`src/rtl/atm_dispense_arbiter.sv`:
```
// atm_dispense_arbiter: round-robin owner of the shared cash dispenser.
// Grants one ATM session at a time, checks the vault, paces notes out and reports done/deny.
module atm_dispense_arbiter #(
  parameter int N_REQ      = 4,
  parameter int AMT_W      = 4,
  parameter int VAULT_W    = 10,
  parameter int VAULT_INIT = 500,
  parameter int GAP_CYC    = 2,
  parameter int LOW_THR    = 20
) (
  input  logic                     clk,
  input  logic                     rst,
  input  logic [N_REQ-1:0]         req,
  input  logic [N_REQ*AMT_W-1:0]   amount,
  input  logic                     refill,
  input  logic [VAULT_W-1:0]       refill_amt,
  output logic [N_REQ-1:0]         grant,
  output logic [N_REQ-1:0]         done,
  output logic [N_REQ-1:0]         deny,
  output logic                     note_out,
  output logic                     busy,
  output logic [VAULT_W-1:0]       vault_count,
  output logic                     low_cash
);

  localparam int IDX_W = (N_REQ > 1) ? $clog2(N_REQ) : 1;
  localparam int GAP_W = (GAP_CYC > 1) ? $clog2(GAP_CYC + 1) : 1;

  localparam logic [2:0] S_IDLE   = 3'd0;
  localparam logic [2:0] S_CHECK  = 3'd1;
  localparam logic [2:0] S_NOTE   = 3'd2;
  localparam logic [2:0] S_GAP    = 3'd3;
  localparam logic [2:0] S_FINISH = 3'd4;
  localparam logic [2:0] S_REJECT = 3'd5;

  logic [2:0]         state_q, state_d;
  logic [IDX_W-1:0]   win_q, win_d;
  logic [IDX_W-1:0]   last_q, last_d;
  logic [AMT_W-1:0]   rem_q, rem_d;
  logic [GAP_W-1:0]   gap_q, gap_d;
  logic [VAULT_W-1:0] vault_q, vault_d;

  logic [IDX_W-1:0]   pick;
  logic [IDX_W-1:0]   cand;
  logic               pick_vld;
  logic [VAULT_W:0]   vault_sum;

  function automatic logic [VAULT_W-1:0] sat_vault(input logic [VAULT_W:0] v);
    return v[VAULT_W] ? {VAULT_W{1'b1}} : v[VAULT_W-1:0];
  endfunction

  function automatic logic [N_REQ-1:0] onehot(input logic [IDX_W-1:0] i);
    return {{(N_REQ-1){1'b0}}, 1'b1} << i;
  endfunction

  // Round-robin search starting just after the previous winner.
  always_comb begin
    pick     = last_q;
    cand     = '0;
    pick_vld = 1'b0;
    for (int k = 1; k <= N_REQ; k++) begin
      cand = IDX_W'((int'(last_q) + k) % N_REQ);
      if (!pick_vld && req[cand]) begin
        pick     = cand;
        pick_vld = 1'b1;
      end
    end
  end

  // Refill and a note decrement can land in the same cycle; one extra bit catches overflow.
  always_comb begin
    vault_sum = {1'b0, vault_q}
              + (refill ? {1'b0, refill_amt} : {(VAULT_W+1){1'b0}})
              - {{VAULT_W{1'b0}}, note_out};
    vault_d   = sat_vault(vault_sum);
  end

  always_comb begin
    state_d = state_q;
    win_d   = win_q;
    last_d  = last_q;
    rem_d   = rem_q;
    gap_d   = gap_q;
    case (state_q)
      S_IDLE: begin
        if (pick_vld) begin
          state_d = S_CHECK;
          win_d   = pick;
          last_d  = pick;
          rem_d   = amount[pick*AMT_W +: AMT_W];
        end
      end
      S_CHECK: begin
        if (rem_q == '0 ||
            ({{VAULT_W{1'b0}}, rem_q} > {{AMT_W{1'b0}}, vault_q}))
          state_d = S_REJECT;
        else
          state_d = S_NOTE;
      end
      S_NOTE: begin
        rem_d   = rem_q - 1'b1;
        gap_d   = GAP_W'(GAP_CYC - 1);
        state_d = (rem_q == AMT_W'(1)) ? S_FINISH : S_GAP;
      end
      S_GAP: begin
        if (gap_q == '0)
          state_d = S_NOTE;
        else
          gap_d = gap_q - 1'b1;
      end
      S_FINISH: state_d = S_IDLE;
      S_REJECT: state_d = S_IDLE;
      default:  state_d = S_IDLE;
    endcase
  end

  always_ff @(posedge clk or posedge rst) begin
    if (rst) begin
      state_q <= S_IDLE;
      last_q  <= IDX_W'(N_REQ - 1);
      vault_q <= VAULT_W'(VAULT_INIT);
    end else begin
      state_q <= state_d;
      last_q  <= last_d;
      vault_q <= vault_d;
    end
  end

  // Owner index, note countdown and gap timer are only meaningful while busy.
  always_ff @(posedge clk) begin
    win_q <= win_d;
    rem_q <= rem_d;
    gap_q <= gap_d;
  end

  assign busy        = (state_q != S_IDLE);
  assign grant       = busy ? onehot(win_q) : '0;
  assign done        = (state_q == S_FINISH) ? onehot(win_q) : '0;
  assign deny        = (state_q == S_REJECT) ? onehot(win_q) : '0;
  assign note_out    = (state_q == S_NOTE);
  assign vault_count = vault_q;
  assign low_cash    = (vault_q < VAULT_W'(LOW_THR));

endmodule

```
`config.mk`:
```
export PLATFORM = ihp-sg13g2
export DESIGN_NAME = atm_dispense_arbiter
export DESIGN_NICKNAME = d
export VERILOG_FILES = /design/src/rtl/atm_dispense_arbiter.sv
export SDC_FILE = /design/constraint.sdc
export NUM_CORES = 1
export LEC_CHECK = 0
export BUFFER_PORTS_ARGS = -buffer_cell sg13g2_buf_2
export CAP_MARGIN = 20
export CORE_MARGIN = 35
export CORE_UTILIZATION = 50
export CTS_CLUSTER_SIZE = 8
export DETAILED_ROUTE_END_ITERATION = 12
export PLACE_DENSITY = 0.8
export SLEW_MARGIN = 20
export SYNTH_ARGS = -nofsm -noshare
export SYNTH_HDL_FRONTEND = slang
export SYNTH_SLANG_ARGS = --single-unit
```
`constraint.sdc`:
```
create_clock -name clk -period 2.2 [get_ports clk]
set_clock_uncertainty 0.15 [all_clocks]
set_input_delay 0.11 -clock clk [delete_from_list [all_inputs] [get_ports clk]]
set_output_delay 0.11 -clock clk [all_outputs]
set_load 0.02 [all_outputs]
```
---- Yosys cells after proc, flatten, opt, wreduce, memory -nomap -nowiden ----
Cells that the tools add are included.
Widths: inputs -> output; s select.
storage, ports and cells
  bits in registers ....................... 23
  output and inout bits ................... 25
  logic and storage cells ................. 78
cells by class
  shifts and indexed selects .............. 2
  eq/ne operators ......................... 9
  $add $sub $neg .......................... 8
  $lt $le $gt $ge ......................... 6
  reductions and logical operators ........ 17
  muxes and demuxes ....................... 30
operators by type and width
  kind                 count
  $mux 10              2
  $mux 4               4
  $shiftx 16x5->4      1
  $lt 2x3->1 const B   4
  $mux 3               4
  $pmux 3 s4           1
  $add 10x10->11       1
  $sub 11x1->11        1
  $gt 4x10->1          1
  $lt 10x5->1 const B  1
  $mux 2               5
  $bmux 1 s2           4
  $mux 1               8
  $pmux 4 s2           1
  $reduce_and 2->1     4
  $eq 3x2->1 const B   2
  $eq 3x3->1 const B   2
  $ne 2x2->1 const B   3
  $add 2x1->2 const B  2
  $add 2x2->2 const B  2
  $eq 4x1->1 const B   1
  $logic_not 4->1      1
  $pmux 2 s2           1
  $reduce_bool 2->1    2
  10 further kinds     14

---- Logic depth before layout (Yosys ltp) ----
Gate-level depths: netlist (run 1).
  depth after elaboration ................. 16
  depth in mapped cells ................... 10

---- Least setup slack after synthesis (run 1) ----
No wires, ideal clock.
  kind .................................... register -> register
  from .................................... register vault_q[3] (netlist: vault_count[3])
  to ...................................... register vault_q[8] (netlist: vault_count[8])
  required time ........................... 1.929 ns
  library setup time ...................... 0.121 ns
  cell stages (with the launch flop) ...... 9
  path slack .............................. 0.429 ns
  clock period less this slack ............ 1.771 ns
  arrival ................................. 1.500 ns
  path buffers ............................ 0
  path through ............................ dfrbpq_1 mux2_1 a22oi_1 xnor2_1 nor2_1 a21o_1 or3_1 a221oi_1 and3_1
on the way
  cells in the longest elaborated chain, start to end .. 3
ends and longest elaborated chain
  what                      line  source
  start: declaration        41    logic [VAULT_W-1:0] vault_q, vault_d;
  start signal: assignment  121   vault_q <= VAULT_W'(VAULT_INIT);
  start signal: assignment  125   vault_q <= vault_d;
  $add 10x10->11            73    + (refill ? {1'b0, refill_amt} : {(VAULT_W+1){1'b0}})
  $sub 11x1->11             74    - {{VAULT_W{1'b0}}, note_out};
  $mux 10                   49    return v[VAULT_W] ? {VAULT_W{1'b1}} : v[VAULT_W-1:0];
Every way passes these cells.
A chain may end at the register's enable or synchronous reset.

---- Final worst setup path (run 1) ----
  from .................................... register vault_q[1] (netlist: vault_count[1])
  to ...................................... register vault_q[8] (netlist: vault_count[8])
Same word-level chain as after synthesis.

==> results.sh, run 1 <==
export IMPL_cts_hold_buf=0
export IMPL_grt_overflow=0
export IMPL_rows=23
export IMPL_die_w_microns=160.7
export IMPL_io_pins=58
export IMPL_antenna_found_initial=0
export IMPL_drtIter0Drc=214
export IMPL_crit_type="reg2reg"
export IMPL_timing_fmax_ghz=0.4820
export IMPL_vias=2525
export IMPL_hold_slack_ns=0.1002
export IMPL_final_nets=435
export IMPL_status="finished clean"
export IMPL_metal3_length_microns=4521
export IMPL_dr_max_layer_used="Metal4"
export IMPL_grt_max_degree=9
export IMPL_reg2reg_depth=9
export IMPL_tightest_slew_ns=0.5517
export IMPL_core_area_sq_mm=0.007845
export IMPL_ys_warn_count=1
export IMPL_cts_tree="built"
export IMPL_setup_violations=0
export IMPL_via_per_inst=6.297
export IMPL_finalHoldViolCount=0
export IMPL_path_clk_slew_ns=0.05
export IMPL_wl_microns=9947
export IMPL_gr_usage_all_layers_pct=5.058
export IMPL_wl_metal2_microns=4976
export IMPL_cp_data_arrival_time_ns=1.99
export IMPL_worst_path_max_fanout=8
export IMPL_ir_drop_uv=9869
export IMPL_startpoint_type="flip-flop"
export IMPL_dieHeight_microns=160.7
export IMPL_taps=0
export IMPL_floorplan_initialDensity_pct=52.45
export IMPL_gp_routability_congestion=0.5626
export IMPL_clock_power_share_pct=6.4
export IMPL_min_period_over_period_pct=94.30
export IMPL_p_sw_mw=1.142
export IMPL_clk_path_buf_depth=2
export IMPL_ant_nets=0
export IMPL_clk_latency_ns=0.19
export IMPL_rsz0062_at_grt="false"
export IMPL_powerDensity_mw_per_mm2=581.4
export IMPL_antenna_cells=0
export IMPL_cts_buffers=5
export IMPL_drive_above_1_share_pct=16.71
export IMPL_ctsRootBufferMaster="buf_4"
export IMPL_clock_sinks=23
export IMPL_synth_area_sq_mm=0.004115
export IMPL_power_frac_comb_pct=58.1
export IMPL_max_slew_margin_rel_pct=78.00
export IMPL_swShare_pct=41.12
export IMPL_p_int_mw=1.635
export IMPL_setup_tns_ns=0
export IMPL_fp_dieArea_sq_mm=0.02583
export IMPL_drc=0
export IMPL_ys_types=34
export IMPL_wl_per_cell_microns=24.81
export IMPL_final_util_pct=60.89
export IMPL_grt_pass1_vias=2368
export IMPL_first_pass_iters=4
export IMPL_wl_metal4_microns=449
export IMPL_syn_avg_cell_area_sq_um=12.62
export IMPL_crit_required_ns=2.12
export IMPL_area_growth_pct=16.09
export IMPL_drv_fanout=0
export IMPL_placement_io_buffers=57
export IMPL_cts_resized=0
export IMPL_min_path_type="in2async"
export IMPL_end_kind="flip-flop"
export IMPL_period_minus_slack_ns=2.075
export IMPL_grt_pass1_wl_microns=15340
export IMPL_drv_slew=0
export IMPL_power_leakage_nw=214.5
export IMPL_htree_levels=2
export IMPL_seq_area_frac_synth_pct=27.38
export IMPL_ys_ff_latch=23
export IMPL_power_frac_seq_pct=35.6
export IMPL_hpwl_microns=8390
export IMPL_timing_max_cap_violations=0
export IMPL_synth_cells=326
[logic make-up after synthesis]
family / synth area share [%]
xor+xnor: 5.644
compound gates: 22.79
flops: 27.38
simple gates: 30.60
mux: 7.673
buf+inv: 5.733
other cells: 0.1764
[state kept, by name (all words and copies together) (netlist names)]
| register | flops |
|---|---|
| rem_q | 4 |
| last_q | 2 |
| vault_count | 10 |
| win_q | 2 |
| state_q | 3 |
| gap_q | 2 |
[worst max-delay path, cell delays in order (launching register included)]
cell	delay, ns
dfrbpq_1	0.27
mux2_1	0.20
a22oi_1	0.10
xnor2_1	0.12
nand3_1	0.13
buf_4	0.13
a21oi_2	0.09
or3_1	0.19
a221oi_1	0.38
and3_1	0.20
[power by group through the flow]
stage	Sequential, mW	Clock, mW	Combinational, mW
6_report	0.988	0.177	1.61
5_1_grt	1.01	0.197	1.77
4_1_cts	0.986	0.183	1.60
3_5_place_dp	0.993	0	1.59
3_3_place_gp	0.992	0	1.55
2_1_floorplan	0.961	0	1.21
[Yosys cell counts (all sizes together)]
cell	n	share of area, %
nor2	40	7.1
nand2	33	5.8
a21oi	30	6.7
o21ai	30	6.6
inv	25	3.3
dfrbpq	23	27
nand2b	16	3.7
nor3	15	3.5
a22oi	13	3.4
xnor2	13	4.6
nand3	11	2.4
a221oi	10	3.5
buf	10	2.4
mux2	9	4.0
a21o	8	2.5
and2	8	1.8
nor2b	7	1.5
mux4	4	3.7
nor4	4	1.1
or3	4	1.2
or2	3	0.71
xor2	3	1.1
and3	2	0.62
nand3b	2	0.62
and4	1	0.35
nand4	1	0.26
tiehi	1	0.18
[path summary, 6_finish.rpt]
| check | slack (ns) | end | from |
|---|---|---|---|
| worst max-delay path | 0.13 | vault_count[8]$_DFF_PP1_ | vault_count[1]$_DFF_PP0_ |
| worst min register to register | 0.14 | gap_q[1]$_SDFFCE_PN0P_ | gap_q[1]$_SDFFCE_PN0P_ |
| worst max register to register | 0.13 | vault_count[8]$_DFF_PP1_ | vault_count[1]$_DFF_PP0_ |
| min in group clk | 0.11 | rem_q[3]$_DFFE_PP_ | amount[7] |
| max in group asynchronous | 1.54 | state_q[2]$_DFFE_PP0P_ | rst |
| worst min-delay path | 0.10 | vault_count[1]$_DFF_PP0_ | rst |
[final cells by class]
cell class                      count  area [sq um]
Inverter                           25         136.1
Timing Repair Buffer               72         633.2
Fill cell                         446          3068
Multi-Input combinational cell    267          2745
Sequential cell                    23          1127
Clock buffer                        5         72.58
Clock inverter                      1         5.443
Tie cell                            8         58.06
[layout by cell type, fill, tap and decap left out, types with 2 or more instances in the layout]
master / n
a21o_1: 8
a21oi_1: 29
a221oi_1: 10
a22oi_1: 13
and2_1: 8
and3_1: 2
buf_1: 14
buf_2: 57
buf_4: 6
dfrbpq_1: 23
inv_1: 26
mux2_1: 9
mux4_1: 4
nand2_1: 33
nand2b_1: 15
nand3_1: 11
nand3b_1: 2
nor2_1: 40
nor2b_1: 7
nor3_1: 14
nor4_1: 4
o21ai_1: 30
or2_1: 2
or3_1: 4
tiehi: 8
xnor2_1: 13
xor2_1: 3
[through the flow]
stage / cell area [sq um] / power (mW) / worst slack [ns] / instances
2_1_floorplan: 4166 / 2.172 / 0.4292 / 333
3_3_place_gp: 4678 / 2.539 / 0.2750 / 393
3_5_place_dp: 4678 / 2.579 / 0.2086 / 393
4_1_cts: 4756 / 2.771 / 0.1709 / 399
5_1_grt: 4777 / 2.977 / 0.01751 / 401
6_report: 4777 / 2.778 / 0.1254 / 401
[metal layers]
layer   track usage, %  vias to the layer above
Metal1               -                     1309
Metal2           12.08                     1124
Metal3           8.397                       92
Metal4          0.1355                        0
Metal5               0                        -
[what timing repair did]
action / 4_1_cts / 5_1_grt
setup endpoints to repair: 0 / 1
setup buffers: 0 / 2
hold endpoints to repair: 0 / 0
No activity file was read; power rests on OpenSTA's default activity.
==> run 2, diff against run 1 <==
--- a/config.mk
+++ b/config.mk
@@ -9,3 +9,2 @@
 export CAP_MARGIN = 20
-export CORE_MARGIN = 35
 export CORE_UTILIZATION = 50
==> constraint.sdc (replaced) <==
create_clock -name clk -period 2.2 [get_ports clk]
set_clock_uncertainty 0.15 [all_clocks]
set_input_delay 0 -clock clk [delete_from_list [all_inputs] [get_ports clk]]
set_output_delay 0 -clock clk [all_outputs]
set_load 0.02 [all_outputs]
==> results.sh, run 2 (synthesis results as in run 1) <==
export IMPL_status="finished clean"
export IMPL_slowest_delay_ns=0.29
export IMPL_fp_dieArea_sq_mm=0.01581
export IMPL_dp_cells=394
export IMPL_rsz0062_at_grt="false"
export IMPL_tightest_slew_ns=0.5566
export IMPL_area_growth_pct=16.93
export IMPL_cts_setup_buffers=0
export IMPL_startpoint_type="flip-flop"
export IMPL_cp_data_arrival_time_ns=1.85
export IMPL_grt_overflow=0
export IMPL_timing_max_cap_violations=0
export IMPL_vias=2482
export IMPL_clk_path_buf_depth=2
export IMPL_io_pins=58
export IMPL_final_util_pct=61.33
export IMPL_worstHoldStart="amount[15]"
export IMPL_grt_pass1_vias=2477
export IMPL_dieHeight_microns=125.7
export IMPL_min_delay_path_depth=4
export IMPL_gr_usage_all_layers_pct=8.046
export IMPL_first_pass_iters=5
export IMPL_min_period_over_period_pct=88.29
export IMPL_setup_tns_ns=0
export IMPL_ant_nets=0
export IMPL_r2r_end="vault_count[7]$_DFF_PP1_"
export IMPL_crit_required_ns=2.10
export IMPL_power_mw=2.767
export IMPL_layout_cells_non_filler=403
export IMPL_via_per_inst=6.159
export IMPL_most_common_layout_cells="57 x buf_2, 40 x nor2_1, 33 x nand2_1"
export IMPL_grt_max_degree=9
export IMPL_ir_drop_uv=5041
export IMPL_pre_cts_slack_ns=0.2963
export IMPL_reg2reg_slack_ns=0.26
export IMPL_worst_path_max_fanout=8
export IMPL_setup_ws_ns=0.2575
export IMPL_cts_resized=0
export IMPL_drive_above_1_share_pct=16.38
export IMPL_layout_commonest_cell="buf_2"
export IMPL_final_area_sq_mm=0.004812
export IMPL_setup_violations=0
export IMPL_drc=0
export IMPL_crit_chain="mux2_1 > a22oi_1 > xnor2_1 > nand3_1 > nand2_1 > mux2_1 > nor4_1 > a221oi_1"
export IMPL_timing_fmax_ghz=0.5148
export IMPL_hold_end="rem_q[3]$_DFFE_PP_"
export IMPL_wl_microns=8960
export IMPL_largest_reg_flops=10
export IMPL_placed_cell_area_sq_mm=0.004685
export IMPL_power_leakage_nw=211.8
export IMPL_min_path_type="in2reg"
export IMPL_finalHoldViolCount=0
export IMPL_core_area_sq_mm=0.007845
export IMPL_ctsRootBufferMaster="buf_4"
export IMPL_gp_routability_congestion=0.5427
export IMPL_clock_sinks=23
export IMPL_reg2reg_depth=8
export IMPL_max_slew_margin_rel_pct=77.80
export IMPL_floorplan_initialDensity_pct=52.45
export IMPL_cts_hold_buf=3
export IMPL_drv_fanout=0
export IMPL_wl_metal4_microns=269
export IMPL_htree_levels=2
export IMPL_cts_buffers=5
export IMPL_placement_io_buffers=57
export IMPL_wl_per_cell_microns=22.23
export IMPL_drv_slew=0
export IMPL_die_w_microns=125.7
export IMPL_drtIter0Drc=191
export IMPL_hold_slack_ns=0.005927
export IMPL_rows=23
export IMPL_crit_top_cell="mux2_1"
export IMPL_taps=0
export IMPL_path_clk_slew_ns=0.05
export IMPL_metal3_length_microns=3811
export IMPL_wl_metal2_microns=4879
export IMPL_powerDensity_mw_per_mm2=575.1
export IMPL_clk_latency_ns=0.19
export IMPL_crit_type="reg2reg"
export IMPL_end_kind="flip-flop"
export IMPL_grt_pass1_wl_microns=14750
export IMPL_cts_tree="built"
export IMPL_antenna_cells=0
export IMPL_period_minus_slack_ns=1.942
export IMPL_antenna_found_initial=0
export IMPL_reg2reg_from="vault_count[1]$_DFF_PP0_"
export IMPL_hpwl_microns=7497
export IMPL_crit_slowest_cell="nand3_1"
export IMPL_final_nets=437
-- run 2: changes by cell type in the layout (fill, tap and decap cells not counted), sizes merged --
cell and change:
buf -1, dlygate4sd3 +3
-- run 2: report_power, final --
part / switching [mW] / internal [mW]
combinational: 0.893 / 0.716
clock: 0.0899 / 0.0852
sequential: 0.144 / 0.839
-- run 2: per-layer routing --
metal / track usage, % / share of wire [%]
Metal2: 21.70 / 54
Metal3: 11.75 / 43
Metal4: 0 / 3.0
Metal5: 0 / 0
-- run 2: critical path: cells and delay by family, from the launching register on --
family           cells  cell delay [ns]
AND/OR/NAND/NOR      3             0.67
AO/OA/AOI/OAI        2             0.19
multiplexers         2             0.39
XOR/XNOR             1             0.14
flip-flops           1             0.26
-- run 2: worst max-delay path by stage --
stage	startpoint	endpoint	cells after the start
after floorplan	vault_count[3]$_DFF_PP0_	vault_count[8]$_DFF_PP1_	8
after global placement	vault_count[1]$_DFF_PP0_	vault_count[7]$_DFF_PP1_	8
after detailed placement	vault_count[1]$_DFF_PP0_	vault_count[7]$_DFF_PP1_	8
after CTS	vault_count[1]$_DFF_PP0_	vault_count[7]$_DFF_PP1_	8
after global routing	vault_count[1]$_DFF_PP0_	vault_count[2]$_DFF_PP1_	9
final	vault_count[1]$_DFF_PP0_	vault_count[7]$_DFF_PP1_	8
-- run 2: layout make-up --
type / instances / area [sq um]
fill: 444 / 3034
inverter: 25 / 136.1
timing repair buffer: 74 / 667.7
sequential: 23 / 1127
multi-input combinational: 267 / 2745
clock inverter: 1 / 5.443
tie: 8 / 58.06
clock buffer: 5 / 72.58
==> run 3, diff against run 2 <==
ABC_AREA = 1   (was unset)
PLACE_DENSITY = 0.82   (was 0.8)
==> results.sh, run 3 <==
export IMPL_worst_path_max_fanout=7
export IMPL_hold_slack_ns=-0.0002816
export IMPL_cts_buffers=5
export IMPL_area_growth_pct=22.19
export IMPL_crit_type="reg2reg"
export IMPL_synthFlopType="dfrbpq_1"
export IMPL_core_area_sq_mm=0.006668
export IMPL_largest_reg_flops=10
export IMPL_min_path_type="in2reg"
export IMPL_yosys_area_share_simple_pct=36.98
export IMPL_violations="hold timing"
export IMPL_grt_pass1_wl_microns=11320
export IMPL_wl_per_cell_microns=18.08
export IMPL_dieHeight_microns=119.5
export IMPL_cts_setup_buffers=0
export IMPL_antenna_cells=0
export IMPL_grt_pass1_vias=1990
export IMPL_die_w_microns=119.5
export IMPL_via_per_inst=5.373
export IMPL_synthTopCellsByCount="52 x nand2_1, 49 x inv_1, 32 x nand3_1"
export IMPL_first_pass_iters=4
export IMPL_ctsRootBufferMaster="buf_4"
export IMPL_power_mw=2.715
export IMPL_vias=2101
export IMPL_ir_drop_uv=12130
export IMPL_rows=21
export IMPL_placed_cell_area_sq_mm=0.004135
export IMPL_ant_nets=0
export IMPL_critPathTopFamily="simple AND/OR/NAND/NOR gates"
export IMPL_power_leakage_nw=162.4
export IMPL_path_clk_slew_ns=0.04
export IMPL_synth_compound_gate_area_share_pct=17.16
export IMPL_max_slew_margin_rel_pct=84.25
export IMPL_drc=0
export IMPL_antenna_found_initial=0
export IMPL_drv_fanout=0
export IMPL_ys_ff_latch=23
export IMPL_final_area_sq_mm=0.004365
export IMPL_drtIter0Drc=99
export IMPL_period_minus_slack_ns=2.050
export IMPL_timing_max_cap_violations=0
export IMPL_hpwl_microns=5657
export IMPL_crit_chain="buf_1 > nor2_1 > o21ai_1 > and2_1 > nand2_1 > nor2b_1 > nor2_1 > nand2_1 > nand2_2 > mux2_1 > dlygate4sd3_1 > a22oi_1 > o21ai_1"
export IMPL_timing_fmax_ghz=0.4877
export IMPL_synth_area_sq_mm=0.003573
export IMPL_seq_area_frac_synth_pct=31.54
export IMPL_drive_above_1_share_pct=19.95
export IMPL_num_fill_cells=384
export IMPL_grt_max_degree=9
export IMPL_tightest_slew_ns=0.3949
export IMPL_most_common_layout_cells="58 x buf_2, 51 x nand2_1, 50 x inv_1"
export IMPL_io_pins=58
export IMPL_min_period_over_period_pct=93.20
export IMPL_layout_commonest_cell="buf_2"
export IMPL_powerDensity_mw_per_mm2=621.9
export IMPL_setup_violations=0
export IMPL_fp_dieArea_sq_mm=0.01429
export IMPL_final_nets=425
export IMPL_drv_slew=0
export IMPL_clock_sinks=23
export IMPL_ys_warn_count=1
export IMPL_synth_most_common_cell="nand2_1"
export IMPL_crit_buf_inv=2
export IMPL_taps=0
export IMPL_yosys_area_top_type="dfrbpq_1"
export IMPL_slowest_delay_ns=0.38
export IMPL_synth_top_area_share_pct=31.54
export IMPL_ys_types=26
export IMPL_cts_tree="built"
export IMPL_crit_slowest_cell="dlygate4sd3_1"
export IMPL_htree_levels=2
export IMPL_wl_microns=7068
export IMPL_cp_data_arrival_time_ns=1.97
export IMPL_finalHoldViolCount=1
export IMPL_yosys_top_cells_area="dfrbpq_1 32%, nand2_1 11%, nand3_1 8.1%"
export IMPL_synthMuxAreaShare_pct=0.5079
export IMPL_gr_usage_all_layers_pct=6.801
export IMPL_crit_required_ns=2.12
export IMPL_yosys_area_share_xor_xnor_pct=4.470
export IMPL_status="complete, but fails checks"
export IMPL_syn_avg_cell_area_sq_um=11.52
export IMPL_synth_comb_area_leader="simple AND/OR/NAND/NOR gates"
export IMPL_clk_latency_ns=0.19
export IMPL_synth_cells=310
export IMPL_end_kind="flip-flop"
export IMPL_grt_overflow=0
export IMPL_clk_path_buf_depth=2
export IMPL_floorplan_initialDensity_pct=53.58
export IMPL_gp_routability_congestion=0.4887
export IMPL_placement_io_buffers=57
export IMPL_startpoint_type="flip-flop"
## run 3: changes by cell type after synthesis, sizes merged, moves of 7 or more
cell    before  now
mux2         9    1
nand2       33   60
inv         25   50
o21ai       30   18
nand3       11   32
nor2        40   25
a22oi       13    6
a221oi      10    0
## run 3: stage by stage
step / TNS, ns / std cells / setup WS [ns] / utilization [%]
floorplan: 0 / 317 / 0.5159 / -
finish: 0 / 391 / 0.1496 / 65.47
CTS: 0 / 391 / 0.1354 / 65.39
detailed placement: 0 / 376 / 0.1986 / 62.01
global route: -0.004965 / 391 / -0.004965 / 65.47
global placement: 0 / 376 / 0.2992 / 62.01
## run 3: cells by family (layout without fill, tap and decap cells)
group | after synthesis | in the layout
buffers and inverters | 54 | 128
DFF | 23 | 23
xor gates and xnor gates | 11 | 11
and+or+nand+nor | 157 | 157
AOI/OAI and AO/OA | 63 | 63
other | 1 | 8
muxes | 1 | 1
## run 3: layout make-up
class / instances / area, sq um / share of cell area, %
multi-input combinational: 232 / 2116 / 48.46
sequential: 23 / 1127 / 25.81
timing repair buffer: 72 / 709.4 / 16.25
inverter: 50 / 277.6 / 6.359
clock buffer: 5 / 72.58 / 1.663
tie: 8 / 58.06 / 1.330
clock inverter: 1 / 5.443 / 0.1247
## run 3: where the power goes
group	switching (mW)	internal, mW	total, mW
clock network	0.0857	0.0850	0.171
logic	0.983	0.629	1.61
registers	0.105	0.827	0.932
total	1.17	1.54	2.71
## run 3: final timing paths
kind / startpoint / slack [ns] / end / cells past startpoint
hold reg to reg: gap_q[1]$_SDFFCE_PN0P_ / 0.14 / gap_q[1]$_SDFFCE_PN0P_ / 2
min in group asynchronous: rst / 0.07 / vault_count[9]$_DFF_PP0_ / 2
hold / removal: amount[6] / -0.0003 / rem_q[2]$_DFFE_PP_ / 5
max in group asynchronous: rst / 1.56 / vault_count[7]$_DFF_PP1_ / 3
setup / recovery: last_q[0]$_DFFE_PP1P_ / 0.15 / rem_q[0]$_DFFE_PP_ / 13
setup reg to reg: last_q[0]$_DFFE_PP1P_ / 0.15 / rem_q[0]$_DFFE_PP_ / 13
## run 3: per-layer routing
metal,wire [microns],GRT usage [%],vias up
Metal4,232,0,0
Metal2,4103,18.34,869
Metal1,-,-,1182
Metal3,2732,9.899,50
Metal5,0,0,-
## run 3: worst reg2reg max path: stages, from the launching register on
cell,delay (ns)
dfrbpq_1,0.24
buf_1,0.16
nor2_1,0.08
o21ai_1,0.10
and2_1,0.13
nand2_1,0.06
nor2b_1,0.12
nor2_1,0.08
nand2_1,0.05
nand2_2,0.10
mux2_1,0.15
dlygate4sd3_1,0.38
a22oi_1,0.08
o21ai_1,0.07
## run 3: what timing repair did
action                     4_1_cts  5_1_grt
resized for setup                0        2
hold buffers                     9        0
hold endpoints to repair         3        0
setup endpoints to repair        0        3
